<file path="config.mk">
export PLATFORM = ihp-sg13g2
export DESIGN_NAME = alu_seq_ctrl
export DESIGN_NICKNAME = d
export VERILOG_FILES = /design/src/rtl/alu_seq_pkg.sv /design/src/rtl/alu_seq_fixup.sv /design/src/rtl/alu_seq_ctrl.sv
export SDC_FILE = /design/constraint.sdc
export NUM_CORES = 1
export LEC_CHECK = 0
export BUFFER_PORTS_ARGS = -buffer_cell sg13g2_buf_1
export CORE_MARGIN = 20
export CORE_UTILIZATION = 40
export DETAILED_ROUTE_END_ITERATION = 8
export PLACE_DENSITY_LB_ADDON = 0.12
export SYNTH_ARGS = -nofsm -noshare
export SYNTH_HDL_FRONTEND = slang
export SYNTH_SLANG_ARGS = --single-unit
</file>
<file path="constraint.sdc">
create_clock -name clk -period 1.1 [get_ports clk]
set_clock_uncertainty 0.15 [all_clocks]
set_input_delay 0.055 -clock clk [delete_from_list [all_inputs] [get_ports clk]]
set_output_delay 0.055 -clock clk [all_outputs]
set_load 0.005 [all_outputs]
</file>
<file path="src/rtl/alu_seq_pkg.sv">
// Shared opcode and state encodings for the nibble-serial ALU controller.
package alu_seq_pkg;

  localparam logic [2:0] OP_ADD  = 3'b000;
  localparam logic [2:0] OP_SUB  = 3'b001;
  localparam logic [2:0] OP_OR   = 3'b010;
  localparam logic [2:0] OP_AND  = 3'b011;
  localparam logic [2:0] OP_SHL  = 3'b100;
  localparam logic [2:0] OP_SHR  = 3'b101;
  localparam logic [2:0] OP_ROTL = 3'b110;
  localparam logic [2:0] OP_ROTR = 3'b111;

  typedef enum logic [1:0] {
    IDLE = 2'd0,
    LO   = 2'd1,
    HI   = 2'd2,
    DONE = 2'd3
  } state_t;

endpackage

</file>
<file path="src/rtl/alu_seq_fixup.sv">
// Boundary-bit patch for shift/rotate passes: the 4-bit ALU cannot see the
// bit that crosses between nibbles, so it is inserted here from the operand.
module alu_seq_fixup
  import alu_seq_pkg::*;
(
  input  logic [2:0] op,
  input  logic       pass_hi,
  input  logic [7:0] a,
  input  logic [3:0] alu_output,
  output logic [3:0] nibble
);

  always_comb begin
    nibble = alu_output;
    if (!pass_hi) begin
      unique case (op)
        OP_SHR, OP_ROTR: nibble[3] = a[4];
        OP_ROTL:         nibble[0] = a[7];
        default:         nibble    = alu_output;
      endcase
    end else begin
      unique case (op)
        OP_SHL, OP_ROTL: nibble[0] = a[3];
        OP_ROTR:         nibble[3] = a[0];
        default:         nibble    = alu_output;
      endcase
    end
  end

endmodule

</file>
<file path="src/rtl/alu_seq_ctrl.sv">
// Runs one 8-bit operation as two passes (low nibble, then high nibble)
// through an external 4-bit ALU, with valid/ready request and response.
//
// state | meaning
// IDLE  | req_ready high, waiting for a request
// LO    | low-nibble pass on the ALU, carry captured
// HI    | high-nibble pass on the ALU, rsp_cout resolved
// DONE  | rsp_valid high, result held until rsp_ready
module alu_seq_ctrl
  import alu_seq_pkg::*;
(
  input  logic       clk,
  input  logic       rst,
  input  logic       req_valid,
  output logic       req_ready,
  input  logic [2:0] req_op,
  input  logic [7:0] req_a,
  input  logic [7:0] req_b,
  input  logic       req_cin,
  output logic [3:0] alu_a,
  output logic [3:0] alu_b,
  output logic       alu_cin,
  output logic [2:0] alu_control,
  input  logic [3:0] alu_output,
  input  logic       alu_cout,
  output logic       rsp_valid,
  input  logic       rsp_ready,
  output logic [7:0] rsp_result,
  output logic       rsp_cout
);

  state_t     state, state_nxt;
  logic [2:0] op_r;
  logic [7:0] a_r, b_r, res_r;
  logic       cin_r, carry_r, cout_r;
  logic       is_arith;
  logic [3:0] fixed_nibble;

  assign is_arith   = (op_r == OP_ADD) || (op_r == OP_SUB);
  assign rsp_result = res_r;
  assign rsp_cout   = cout_r;

  alu_seq_fixup u_fixup (
    .op         (op_r),
    .pass_hi    (state == HI),
    .a          (a_r),
    .alu_output (alu_output),
    .nibble     (fixed_nibble)
  );

  always_comb begin
    state_nxt   = state;
    req_ready   = 1'b0;
    rsp_valid   = 1'b0;
    alu_a       = 4'h0;
    alu_b       = 4'h0;
    alu_cin     = 1'b0;
    alu_control = 3'b000;
    unique case (state)
      IDLE: begin
        req_ready = 1'b1;
        if (req_valid) state_nxt = LO;
      end
      LO: begin
        alu_a       = a_r[3:0];
        alu_b       = b_r[3:0];
        alu_cin     = is_arith ? cin_r : 1'b0;
        alu_control = op_r;
        state_nxt   = HI;
      end
      HI: begin
        alu_a       = a_r[7:4];
        alu_b       = b_r[7:4];
        alu_cin     = is_arith ? carry_r : 1'b0;
        alu_control = op_r;
        state_nxt   = DONE;
      end
      DONE: begin
        rsp_valid = 1'b1;
        if (rsp_ready) state_nxt = IDLE;
      end
      default: state_nxt = IDLE;
    endcase
  end

  always_ff @(posedge clk or posedge rst) begin
    if (rst) begin
      state   <= IDLE;
      op_r    <= 3'b000;
      a_r     <= 8'h00;
      b_r     <= 8'h00;
      cin_r   <= 1'b0;
      carry_r <= 1'b0;
      res_r   <= 8'h00;
      cout_r  <= 1'b0;
    end else begin
      state <= state_nxt;
      unique case (state)
        IDLE: if (req_valid) begin
          op_r  <= req_op;
          a_r   <= req_a;
          b_r   <= req_b;
          cin_r <= req_cin;
        end
        LO: begin
          res_r[3:0] <= fixed_nibble;
          carry_r    <= alu_cout;
        end
        HI: begin
          res_r[7:4] <= fixed_nibble;
          // Shifts report the bit that left the byte; logic ops have none.
          unique case (op_r)
            OP_ADD, OP_SUB:   cout_r <= alu_cout;
            OP_SHL, OP_ROTL:  cout_r <= a_r[7];
            OP_SHR, OP_ROTR:  cout_r <= a_r[0];
            default:          cout_r <= 1'b0;
          endcase
        end
        default: ;
      endcase
    end
  end

endmodule

</file>
<file path="ihp-sg13g2_excerpts/config.mk">
# Some lines of ihp-sg13g2/config.mk
# The design's config.mk overrides what is set with ?=.
export DONT_USE_CELLS += \
sg13g2_lgcp_1 \
sg13g2_sighold \
sg13g2_slgcp_1 \
sg13g2_dfrbp_2
export IO_PLACER_V ?= Metal2
export IO_PLACER_H ?= Metal3
export CORE_MARGIN ?= 17.5
export PLACE_DENSITY ?= 0.65
export MIN_ROUTING_LAYER    ?= Metal2
export MAX_ROUTING_LAYER    ?= Metal5
</file>
<file path="ihp-sg13g2_excerpts/tech.lef">
# Some lines of ihp-sg13g2/lef/sg13g2_tech.lef
LAYER Metal2
  TYPE ROUTING ;
  DIRECTION VERTICAL ;
  PITCH 0.48 ;
  WIDTH 0.20 ;
END Metal2
LAYER Metal3
  TYPE ROUTING ;
  DIRECTION HORIZONTAL ;
  PITCH 0.42 ;
  WIDTH 0.20 ;
END Metal3
LAYER Metal4
  TYPE ROUTING ;
  DIRECTION VERTICAL ;
  PITCH 0.48 ;
  WIDTH 0.20 ;
END Metal4
LAYER Metal5
  TYPE ROUTING ;
  DIRECTION HORIZONTAL ;
  PITCH 0.42 ;
  WIDTH 0.20 ;
END Metal5
# Some lines of ihp-sg13g2/lef/sg13g2_stdcell.lef
SITE CoreSite
  CLASS CORE ;
  SIZE 0.48 BY 3.78 ;
END CoreSite
</file>
<file path="ihp-sg13g2_excerpts/setRC.tcl">
# Some lines of ihp-sg13g2/setRC.tcl
# kohm/um and pF/um, for estimates until the routed wires are extracted.
set_layer_rc -layer Metal2 -resistance 2.53519E-03 -capacitance 1.69121E-04
set_layer_rc -layer Metal3 -resistance 1.54329E-03 -capacitance 1.82832E-04
set_layer_rc -layer Metal4 -resistance 6.31424E-04 -capacitance 1.66454E-04
set_layer_rc -layer Metal5 -resistance 6.84051E-04 -capacitance 8.57431E-05
set_wire_rc -signal -resistance 2.07259E-03 -capacitance 1.73072E-04
set_wire_rc -clock -resistance 2.48603E-03 -capacitance 1.44812E-04
</file>
<file path="ihp-sg13g2_excerpts/cells.lib">
/* Parts of the Liberty data used for synthesis and timing (excerpt, values as in the source). It
   holds, for a selection of cell families, the type with the most total area after synthesis of run
   1. It also covers part of the worst setup path after synthesis of run 1. Some of that path's arcs
   have their delay table, with only the index points near the path's slews and loads. Of an arc's
   conditions, only those that set its delay on the path are kept. Everything else is left out. */
/* ihp-sg13g2/lib/sg13g2_stdcell_typ_1p20V_25C.lib */
library (sg13g2_stdcell_typ_1p20V_25C) {
  delay_model : table_lookup;
  capacitive_load_unit (1,pf);
  leakage_power_unit : "1pW";
  time_unit : "1ns";
  voltage_unit : "1V";
  nom_temperature : 25;
  nom_voltage : 1.2;
  operating_conditions (sg13g2_stdcell_typ_1p20V_25C) {
    process : 1;
    temperature : 25;
    voltage : 1.2;
  }
  lu_table_template (TIMING_DELAY_7x7ds1) {
    variable_1 : input_net_transition;
    variable_2 : total_output_net_capacitance;
  }
  cell (sg13g2_a22oi_1) {
    area : 10.8486;
    cell_leakage_power : 138.865;
    pin (Y) {
      direction : "output";
      function : "!((A1*A2)+(B1*B2))";
    }
    pin (A1) {
      direction : "input";
      capacitance : 0.00310361;
      rise_capacitance : 0.00308057;
      fall_capacitance : 0.00312665;
    }
    pin (A2) {
      direction : "input";
      capacitance : 0.00309569;
      rise_capacitance : 0.00314706;
      fall_capacitance : 0.00304433;
    }
    pin (B1) {
      direction : "input";
      capacitance : 0.00303787;
      rise_capacitance : 0.00317505;
      fall_capacitance : 0.0029007;
    }
    pin (B2) {
      direction : "input";
      capacitance : 0.00301539;
      rise_capacitance : 0.00307879;
      fall_capacitance : 0.002952;
    }
  }
  cell (sg13g2_buf_8) {
    area : 23.5872;
    cell_leakage_power : 692.69;
    pin (X) {
      direction : "output";
      function : "A";
      timing () {
        related_pin : "A";
        timing_sense : positive_unate;
        timing_type : combinational;
        cell_rise (TIMING_DELAY_7x7ds1) {
          index_1 ("0.0966, 0.174");
          index_2 ("0.001, 0.1872");
          values ( \
            "0.0936785, 0.167695", \
            "0.118276, 0.194256" \
          );
        }
      }
    }
    pin (A) {
      direction : "input";
      capacitance : 0.00856578;
      rise_capacitance : 0.00870885;
      fall_capacitance : 0.00842272;
    }
  }
  cell (sg13g2_dfrbpq_1) {
    area : 48.9888;
    cell_leakage_power : 510.516;
    pin (Q) {
      direction : "output";
      function : "IQ";
      timing () {
        related_pin : "CLK";
        timing_sense : non_unate;
        timing_type : rising_edge;
        cell_rise (TIMING_DELAY_7x7ds1) {
          index_1 ("0.0186, 0.0966");
          index_2 ("0.001, 0.0234");
          values ( \
            "0.156312, 0.221556", \
            "0.193883, 0.259702" \
          );
        }
      }
    }
    pin (CLK) {
      direction : "input";
      capacitance : 0.00276968;
      rise_capacitance : 0.00296935;
      fall_capacitance : 0.00253673;
    }
    pin (D) {
      direction : "input";
      capacitance : 0.00141962;
      rise_capacitance : 0.00140953;
      fall_capacitance : 0.00142972;
    }
    pin (RESET_B) {
      direction : "input";
      capacitance : 0.00508666;
      rise_capacitance : 0.00509659;
      fall_capacitance : 0.00507838;
    }
    ff (IQ,IQN) {
      clear : "RESET_B'";
      clocked_on : "CLK";
      next_state : "D";
    }
  }
  cell (sg13g2_mux2_1) {
    area : 18.144;
    cell_leakage_power : 246.339;
    pin (X) {
      direction : "output";
      function : "(!S*A0)+(S*A1)";
      timing () {
        related_pin : "S";
        timing_sense : negative_unate;
        timing_type : combinational;
        when : "(A0 * !A1)";
        cell_fall (TIMING_DELAY_7x7ds1) {
          index_1 ("0.0186, 0.0966");
          index_2 ("0.001, 0.0234");
          values ( \
            "0.138607, 0.204684", \
            "0.171992, 0.237997" \
          );
        }
      }
    }
    pin (A0) {
      direction : "input";
      capacitance : 0.00278055;
      rise_capacitance : 0.00282301;
      fall_capacitance : 0.00273808;
    }
    pin (A1) {
      direction : "input";
      capacitance : 0.00288461;
      rise_capacitance : 0.0029269;
      fall_capacitance : 0.00284232;
    }
    pin (S) {
      direction : "input";
      capacitance : 0.00505031;
      rise_capacitance : 0.00509659;
      fall_capacitance : 0.00500403;
    }
  }
  cell (sg13g2_nor2b_2) {
    area : 12.7008;
    pin (Y) {
      direction : "output";
      function : "!(A+!B_N)";
      timing () {
        related_pin : "B_N";
        timing_sense : positive_unate;
        timing_type : combinational;
        cell_rise (TIMING_DELAY_7x7ds1) {
          index_1 ("0.0186, 0.0966");
          index_2 ("0.001, 0.0468, 0.078");
          values ( \
            "0.0785573, 0.213982, 0.30378", \
            "0.116584, 0.252127, 0.34221" \
          );
        }
      }
    }
    pin (A) {
      direction : "input";
      capacitance : 0.00567165;
      rise_capacitance : 0.00582798;
      fall_capacitance : 0.00551533;
    }
    pin (B_N) {
      direction : "input";
      capacitance : 0.00268047;
      rise_capacitance : 0.00272502;
      fall_capacitance : 0.00263592;
    }
  }
}
</file>
=== The excerpt's cells in the synthesized netlist of run 1 ===
{| class="wikitable"
|+ Instances and area
! library cell !! number !! total area (um2)
|-
| dfrbpq_1 || 32 || 1567.6
|-
| mux2_1 || 34 || 616.9
|-
| a22oi_1 || 10 || 108.5
|-
| buf_8 || 4 || 94.3
|-
| nor2b_2 || 1 || 12.7
|-
| types not in the excerpt (13) || 31 || 250.4
|-
| total || 112 || 2650.5
|}

=== Worst setup path after synthesis of run 1, arc by arc ===
OpenSTA, ideal clock, no wires.

* Path kind: register to register
* Launch clock arrival: 0.0000 ns

{| class="wikitable"
|+ Arc by arc
! library cell !! timing arc !! transitions !! slew at the input (ns) !! load capacitance (pF) !! arc delay (ns) !! output arrival (ns)
|-
| dfrbpq_1 || CLK to Q || rise to rise || 0.0000 || 0.0195 || 0.2012 || 0.2012
|-
| nor2b_2 || B_N to Y || rise to rise || 0.0883 || 0.0296 || 0.1972 || 0.3984
|-
| buf_8 || A to X || rise to rise || 0.1429 || 0.0354 || 0.1223 || 0.5206
|-
| mux2_1 || S to X || rise to fall || 0.0364 || 0.0014 || 0.1475 || 0.6681
|}

* Arrival: 0.6681 ns
* Data required time: 0.8283 ns
* Setup slack: 0.1602 ns

==> reports/metrics.cfg, run 1 <==
[run_status]
status = finished, violations left
violations = setup timing

[worst_setup_path]
crit_type = flop to output port
worst-path-max-fanout = 3
slowest_stage = dfrbpq_2
critical_path_arrival_ns = 0.96
cp_top_family = buffers and inverters
worst-path-buf-inv = 3
worstPathCellList = buf_1 > nor2b_2 > buf_2 > a22oi_1 > nor2b_1 > buf_2
cp-end-kind = output port
crit_top_cell = buf_2
start_kind = flop
required_ns = 0.89
cp_slowest_stage_delay_ns = 0.19

[global_routing]
grt_most_used_layer = Metal2
metal3_usage_pct = 8.28
grt_pass1_vias = 1276
grt_pass1_wl_mm = 8.55
grt_util_metal2_pct = 14.8
grt_max_degree = 9
metal4_usage_pct = 0
antenna_found_initial = 0
grt_util_all_layers_pct = 5.57
grt-ovfl-total = 0

[yosys]
netlist.area_leader.share_pct = 59.1
synth_most_common_cell = mux2_1
syn_area_per_cell_sq_um = 23.7
synthTopCellsByCount = mux2_1, dfrbpq_1, a22oi_1, inv_1, and2_1
synth_nets = 141
yosysUniqueCellTypes = 18
synthFlopType = dfrbpq_1
synth_top_area_cell = dfrbpq_1
ys_top_cells_by_area = dfrbpq_1, mux2_1, a22oi_1
yosysWarnings = 1
syn_area_sq_mm = 0.00265
synthCells = 112
ys_ff_latch = 32
seq_area_frac_synth_pct = 59.1

[detailed_routing]
drtPass1Iterations = 4
drc = 0
totalWireLength_mm = 5.72
drt-initial-drc-count = 51
detail_route.vias_per_cell = 5.42
wire_per_inst_um = 26.0
via_count = 1192
drtAntennaViolNets = 0

[clocking]
root_buffer = buf_4
htreeDepth = 3
clk_latency_ns = 0.22
cts_buffers = 9
cts_sinks = 32
cts_tree = built
clk_path_buf_depth = 2
clk_pin_slew_ns = 0.04

[power]
switching_share_pct = 23.1
power_leakage_nw = 180
power_density_mw_per_mm2 = 1250
irDropWorstVdd_mv = 5.82
power_frac_comb_pct = 32.4
seqPwrFrac_pct = 55.6
p_switching_mw = 1.09
p_int_mw = 3.64
clkPwrFrac_pct = 12.0

[job]
drv_cap = 0

[sta]
maxSlewViolCount = 0
tns_ns = -0.136
relSlewSlack_pct = 91.2
drv_fanout = 0
fin_crit_ns = 1.17
worst_slew_pin_slew_ns = 0.221
setup_viol = 5
rsz0062_at_grt = yes
fmaxAchievable_mhz = 855
hold_viol = 0
period_share_pct = 106
worst_slack_ns = -0.0693

[final_layout]
insertedDiodeCount = 0
post-route-util_pct = 61.8
drive_gt1_share_pct = 17.7
final_nets = 251
synthToLayoutAreaGrowth_pct = 42.9

[placed_design]
port_buffers = 51
place_hpwl_mm = 4.08
gp_congestion = 0.519

[floorplanning]
die_height_um = 121
die-area_sq_mm = 0.0147
core_area_sq_mm = 0.00613
die_w_um = 121
initial_core_util_pct = 43.2
taps = 0
ios = 52
rows = 20

[worst_hold_path]
hold_path_class = input port to flop

-- placed cells by master, fill, tap and decap left out --
master	synthesis	routed
dfrbpq_2	0	2
nor2b_2	1	2
nand3_1	1	1
inv_1	10	10
a21oi_1	3	3
dfrbpq_1	32	30
nor2b_1	2	1
nand2b_1	1	1
mux2_1	34	34
or2_1	1	1
nand2_2	1	1
nor2_2	1	1
nand3b_1	1	1
buf_8	4	2
and2_1	5	5
nand2_1	1	1
buf_2	0	17
dlygate4sd3_1	0	28
buf_4	1	14
buf_1	0	52
a22oi_1	10	10
nor2_1	3	3
-- power by group through the flow --
stage,Combinational (mW),Clock (mW),Sequential [mW]
detailed placement,1.26,0,2.67
global placement,1.25,0,2.65
global route,1.68,0.635,2.69
floorplan,0.935,0,2.58
finish,1.53,0.570,2.63
CTS,1.52,0.585,2.64
-- state kept, by name (all words and copies together) (netlist names) --
signal      count
cin_r           1
rsp_result      8
rsp_cout        1
state           2
op_r            3
a_r             8
b_r             8
carry_r         1
-- cell families (layout without fill, tap and decap cells) --
kind of cell | count (synthesis) | after routing | share of synthesized area (%)
flops | 32 | 32 | 59.1
compound gates | 13 | 13 | 5.12
mux | 34 | 34 | 23.3
buf+inv | 15 | 123 | 6.16
simple gates | 18 | 18 | 6.30
-- area by class of cell --
class                   instances  area (sq um)
repair buffers                104          1110
clock buffers                   9           131
fillers                       297          2340
flip-flops and latches         32          1570
multi-input cells              65           924
inverters                      10          54.4
-- stage by stage --
step                hold WS [ns]  setup slack [ns]  instances  total power [mW]  cell area (sq um)
global route              0.0499            -0.134        220              5.00               3790
global placement          0.0959            0.0733        171              3.90               3060
finish                    0.0383           -0.0693        220              4.73               3790
CTS                      0.00976           -0.0430        215              4.74               3760
detailed placement        0.0975            0.0505        171              3.93               3060
floorplan                 0.0327             0.133        112              3.52               2650
-- worst register-to-register path, stage by stage, from the launching register on --
cell	delay, ns
dfrbpq_2	0.19
buf_1	0.11
inv_1	0.04
a21oi_1	0.07
nor2_1	0.04
dlygate4sd3_1	0.37
-- routing by layer --
metal   share of wire, %  routed length, um
Metal3                42               2390
Metal4               1.3                 74
Metal5                 0                  0
Metal2                57               3260
-- final timing paths --
path	cells after the start	slack, ns	end	startpoint
max	6	-0.07	alu_cin	state[0]$_DFFE_PP0P_
min	4	0.04	a_r[6]$_DFFE_PP0P_	req_valid
max reg2reg	5	0	state[0]$_DFFE_PP0P_	state[0]$_DFFE_PP0P_
min reg2reg	2	0.16	rsp_cout$_DFFE_PP0P_	rsp_cout$_DFFE_PP0P_
max in group asynchronous	4	0.14	rsp_result[2]$_DFFE_PP0P_	rst
min in group asynchronous	3	0.37	b_r[3]$_DFFE_PP0P_	rst
-- timing repair --
action | CTS | global route
hold endpoints to repair | 33 | 0
setup endpoints to repair | 12 | 29
setup buffers | 7 | 6
gates cloned | 0 | 0
hold buffers | 28 | 0
pin swaps | 10 | 4
gates resized for setup | 23 | 1
(Power assumes the default switching activity.)
==> run 2, diff against run 1 <==
--- a/config.mk
+++ b/config.mk
@@ -10,6 +10,7 @@
 export CORE_UTILIZATION = 40
 export DETAILED_ROUTE_END_ITERATION = 8
 export PLACE_DENSITY_LB_ADDON = 0.12
+export RECOVER_POWER = 100
 export SYNTH_ARGS = -nofsm -noshare
 export SYNTH_HDL_FRONTEND = slang
 export SYNTH_SLANG_ARGS = --single-unit
==> run 2 against run 1 <==
Against the previous run:
- global-route usage is the same
- hold slack is essentially flat
- sequential power about the same
- cell area down 0.43%
- non-clock buffer count unchanged
- critical path type unchanged
- power about the same
- register-to-register slack hardly changed
- setup slack hardly changed
- fmax about the same
- wire length about the same
- die area unchanged
- the run still ends with setup timing unresolved
==> reports/metrics.cfg, run 2 (synthesized netlist as in run 1, its figures left out) <==
[power]
power_leakage_nw = 180
p_switching_mw = 1.09
p_int_mw = 3.64
clkPwrFrac_pct = 12.0
switching_share_pct = 23.1
power_density_mw_per_mm2 = 1250
seqPwrFrac_pct = 55.6
irDropWorstVdd_mv = 5.82
power_frac_comb_pct = 32.3

[placed_design]
dp.cells = 171
port_buffers = 51
gp_congestion = 0.519
place_hpwl_mm = 4.08

[worst_setup_path]
cp_top_family = buffers and inverters
required_ns = 0.89
cp-end-kind = output port
crit_top_cell = buf_2
cp_slowest_stage_delay_ns = 0.19
worstReg2RegEnd = state[0]$_DFFE_PP0P_
crit_type = flop to output port
worst-path-max-fanout = 3
regToRegSetupSlack_ns = 0
worstPathCellList = buf_1 > nor2b_2 > buf_2 > a22oi_1 > nor2b_1 > buf_2
worstRegToRegCells = 5
slowest_stage = dfrbpq_2
worst-path-buf-inv = 3
start_kind = flop
critical_path_arrival_ns = 0.96
worstReg2RegStart = state[0]$_DFFE_PP0P_

[clocking]
clk_pin_slew_ns = 0.04
cts_tree = built
cts_buffers = 9
clk_latency_ns = 0.22
htreeDepth = 3
clk_path_buf_depth = 2
cts_sinks = 32
root_buffer = buf_4

[global_routing]
grt_pass1_wl_mm = 8.55
grt_pass1_vias = 1276
grt_util_all_layers_pct = 5.57
grt-ovfl-total = 0
antenna_found_initial = 0
grt_max_degree = 9

[detailed_routing]
detail_route.vias_per_cell = 5.42
drtPass1Iterations = 4
totalWireLength_mm = 5.72
drc = 0
via_count = 1192
drtAntennaViolNets = 0
drt-initial-drc-count = 52
wire_per_inst_um = 26.0

[worst_hold_path]
hold_path_startpoint = req_valid
hold_path_class = input port to flop
hold_path_depth = 4
min_to = a_r[6]$_DFFE_PP0P_

[final_layout]
insertedDiodeCount = 0
final_cell_mix = buf_1, mux2_1, dfrbpq_1
final_common_cell = buf_1
drive_gt1_share_pct = 17.3
fin_cells = 220
post-route-util_pct = 61.5
final_nets = 251
n_fill_cell = 299
synthToLayoutAreaGrowth_pct = 42.3

[run_status]
violations = setup timing
status = finished, violations left

[sta]
rsz0062_at_grt = yes
setup_viol = 5
fmaxAchievable_mhz = 855
hold_viol = 0
drv_fanout = 0
worst_slack_ns = -0.0695
relSlewSlack_pct = 91.2
period_share_pct = 106
worst_slew_pin_slew_ns = 0.221
fin_crit_ns = 1.17
maxSlewViolCount = 0

[floorplanning]
die_w_um = 121
die-area_sq_mm = 0.0147
ios = 52
initial_core_util_pct = 43.2
taps = 0
core_area_sq_mm = 0.00613
die_height_um = 121
rows = 20

[job]
drv_cap = 0

-- run 2: changes by cell type in the layout (fill, tap and decap cells not counted) --
cell | before | now
buf_1 | 52 | 53
buf_8 | 2 | 1
-- run 2: worst max path at each step --
stage / start / to / slack (ns) / depth (start not counted)
6_report: state[0]$_DFFE_PP0P_ / alu_cin / -0.07 / 6
5_1_grt: state[0]$_DFFE_PP0P_ / alu_cin / -0.13 / 6
4_1_cts: state[0]$_DFFE_PP0P_ / alu_cin / -0.04 / 5
3_5_place_dp: state[0]$_DFFE_PP0P_ / alu_b[3] / 0.05 / 5
3_3_place_gp: state[0]$_DFFE_PP0P_ / alu_b[3] / 0.07 / 5
2_1_floorplan: rst / a_r[0]$_DFFE_PP0P_ / 0.13 / 1
-- run 2: timing repair --
| action | 4_1_cts | 5_1_grt |
|---|---|---|
| endpoints found under the setup margin | 12 | 29 |
| pin swaps | 10 | 4 |
| hold buffers | 28 | 0 |
| cloned | 0 | 0 |
| hold endpoints to repair | 33 | 0 |
| setup buffers | 7 | 6 |
| gates resized for setup | 23 | 1 |
-- run 2: per-layer routing --
layer / GRT usage [%] / routed length, um / up-vias
Metal1: - / - / 634
Metal2: 14.8 / 3260 / 537
Metal3: 8.28 / 2390 / 21
Metal4: 0 / 74 / 0
Metal5: 0 / 0 / -
-- run 2: cell type report --
class	count	area, sq um	share of cell area, %
Clock buffer	9	131	3.46
Inverter	10	54.4	1.44
Multi-Input combinational cell	65	924	24.5
Sequential cell	32	1570	41.7
Timing Repair Buffer	104	1090	29.0
-- run 2: through the flow --
stage          power, mW  hold slack [ns]  TNS (ns)  area, sq um  setup slack [ns]
4_1_cts             4.74          0.00976    -0.191         3760           -0.0430
5_1_grt             5.00           0.0499    -0.831         3770            -0.134
6_report            4.73           0.0382    -0.137         3770           -0.0695
3_3_place_gp        3.90           0.0959         0         3060            0.0733
3_5_place_dp        3.93           0.0975         0         3060            0.0505
2_1_floorplan       3.52           0.0327         0         2650             0.133
-- run 2: power groups by stage --
| stage | Clock [mW] | Combinational [mW] | Sequential, mW |
|---|---|---|---|
| final | 0.570 | 1.53 | 2.63 |
| after global routing | 0.635 | 1.68 | 2.69 |
| after CTS | 0.585 | 1.52 | 2.64 |
| after detailed placement | 0 | 1.26 | 2.67 |
| after global placement | 0 | 1.25 | 2.65 |
| after floorplan | 0 | 0.935 | 2.58 |
-- run 2: worst register-to-register path, stage delays in order (launching register included) --
cell and delay [ns]:
dfrbpq_2 0.19, buf_1 0.11, inv_1 0.04, a21oi_1 0.07
nor2_1 0.04, dlygate4sd3_1 0.37
==> run 3, diff against run 2 <==
--- a/config.mk
+++ b/config.mk
@@ -7,10 +7,10 @@
 export LEC_CHECK = 0
 export BUFFER_PORTS_ARGS = -buffer_cell sg13g2_buf_1
 export CORE_MARGIN = 20
-export CORE_UTILIZATION = 40
+export CORE_UTILIZATION = 50
 export DETAILED_ROUTE_END_ITERATION = 8
 export PLACE_DENSITY_LB_ADDON = 0.12
-export RECOVER_POWER = 100
+export RECOVER_POWER = 50
 export SYNTH_ARGS = -nofsm -noshare
 export SYNTH_HDL_FRONTEND = slang
 export SYNTH_SLANG_ARGS = --single-unit
==> run 3 against run 2 <==
Against the previous run:
- fmax shrank 0.19%
- combinational power grew 5%
- clock-buffer cell count is the same
- clock power shrank 3%
- die area shrank 14%
- the run still ends with setup timing unresolved
- final cell count grew 0.45%
- non-clock buffer count grew 1
==> reports/metrics.cfg, run 3 (synthesized netlist as in run 1, its figures left out) <==
[placed_design]
place_hpwl_mm = 3.91
port_buffers = 51
gp_congestion = 0.525
dp.cells = 170

[power]
power_leakage_nw = 103
irDropWorstVdd_mv = 5.36
finalPower_mw = 4.79
power_density_mw_per_mm2 = 1260

[final_layout]
n_fill_cell = 205
fin_cells = 221
synthToLayoutAreaGrowth_pct = 43.3
post-route-util_pct = 77.0
insertedDiodeCount = 0
drive_gt1_share_pct = 16.7
final_common_cell = buf_1
final_cell_mix = buf_1, mux2_1, dfrbpq_1
final_nets = 252

[worst_hold_path]
hold_path_depth = 2
hold_path_class = flop to flop

[clocking]
htreeDepth = 3
cts_buffers = 9
clk_latency_ns = 0.21
clk_pin_slew_ns = 0.04
cts_sinks = 32
clk_path_buf_depth = 2
root_buffer = buf_4
cts_tree = built

[detailed_routing]
totalWireLength_mm = 5.60
detail_route.vias_per_cell = 5.43
drtPass1Iterations = 4
drc = 0
via_count = 1200
drtAntennaViolNets = 0
wire_per_inst_um = 25.4
drt-initial-drc-count = 62

[sta]
drv_fanout = 0
relSlewSlack_pct = 91.2
maxSlewViolCount = 0
fin_crit_ns = 1.17
worst_slew_pin_slew_ns = 0.221
rsz0062_at_grt = yes
hold_viol = 0
worst_slack_ns = -0.0718
period_share_pct = 107
setup_viol = 13
whs_ns = 0.164
tns_ns = -0.328
fmaxAchievable_mhz = 853

[floorplanning]
rows = 18
die_height_um = 113
taps = 0
core_area_sq_mm = 0.00493
die-area_sq_mm = 0.0127
ios = 52
initial_core_util_pct = 53.8
die_w_um = 113

[global_routing]
grt-ovfl-total = 0
antenna_found_initial = 0
grt_pass1_wl_mm = 8.32
grt_pass1_vias = 1274
grt_max_degree = 9
grt_util_all_layers_pct = 6.23

[worst_setup_path]
start_kind = flop
cp-end-kind = output port
worstRegToRegCells = 4
regToRegSetupSlack_ns = -0.03
crit_start = state[0]$_DFFE_PP0P_
worstReg2RegEnd = state[0]$_DFFE_PP0P_
required_ns = 0.89
worst-path-max-fanout = 5
crit_type = flop to output port
critical_path_arrival_ns = 0.97
crit_end = alu_cin
worstReg2RegStart = state[0]$_DFFE_PP0P_

[run_status]
status = finished, violations left
violations = setup timing

[job]
drv_cap = 0

run 3: through the flow:
stage,worst slack [ns],area (sq um)
2_1_floorplan,0.133,2650
3_3_place_gp,0.0562,3010
3_5_place_dp,-0.00441,3010
4_1_cts,-0.0427,3720
5_1_grt,-0.106,3800
6_report,-0.0718,3800
run 3: routing by layer:
| layer | wire [um] | global-route usage (%) | vias to the layer above |
|---|---|---|---|
| Metal5 | 0 | 0 | - |
| Metal4 | 98 | 0 | 0 |
| Metal3 | 2310 | 9.05 | 20 |
| Metal2 | 3200 | 16.9 | 544 |
| Metal1 | - | - | 636 |
run 3: final cells by class:
| class | instances | area [sq um] | share of cell area, % |
|---|---|---|---|
| Multi-Input combinational cell | 65 | 924 | 24.3 |
| Timing Repair Buffer | 105 | 1120 | 29.5 |
| Inverter | 10 | 54.4 | 1.43 |
| Clock buffer | 9 | 131 | 3.44 |
| Sequential cell | 32 | 1570 | 41.4 |
run 3: worst min-delay path by stage:
stage	start	endpoint	slack (ns)
detailed placement	req_a[5]	a_r[5]$_DFFE_PP0P_	0.1
CTS	rsp_cout$_DFFE_PP0P_	rsp_cout$_DFFE_PP0P_	0.17
floorplan	req_valid	state[0]$_DFFE_PP0P_	0.03
finish	rsp_cout$_DFFE_PP0P_	rsp_cout$_DFFE_PP0P_	0.16
global placement	req_b[4]	b_r[4]$_DFFE_PP0P_	0.1
global route	rsp_result[3]$_DFFE_PP0P_	rsp_result[3]$_DFFE_PP0P_	0.18
run 3: report_power, final:
part | switching (mW) | internal (mW) | total, mW
clock | 0.257 | 0.298 | 0.555
sequential | 0.254 | 2.38 | 2.63
combinational | 0.596 | 1.01 | 1.60
total | 1.11 | 3.69 | 4.79
run 3: what timing repair did:
| action | CTS | global route |
|---|---|---|
| endpoints found under the setup margin | 12 | 29 |
| endpoints found under the hold margin | 33 | 0 |
| setup buffers | 7 | 6 |
| pin swaps | 2 | 7 |
| gates resized for setup | 15 | 13 |
| hold buffers | 29 | 0 |
run 3: critical path, stage by stage (launching register included):
cell	delay (ns)
dfrbpq_2	0.19
nor2b_2	0.20
buf_2	0.13
a22oi_1	0.06
nor2b_1	0.07
buf_2	0.09
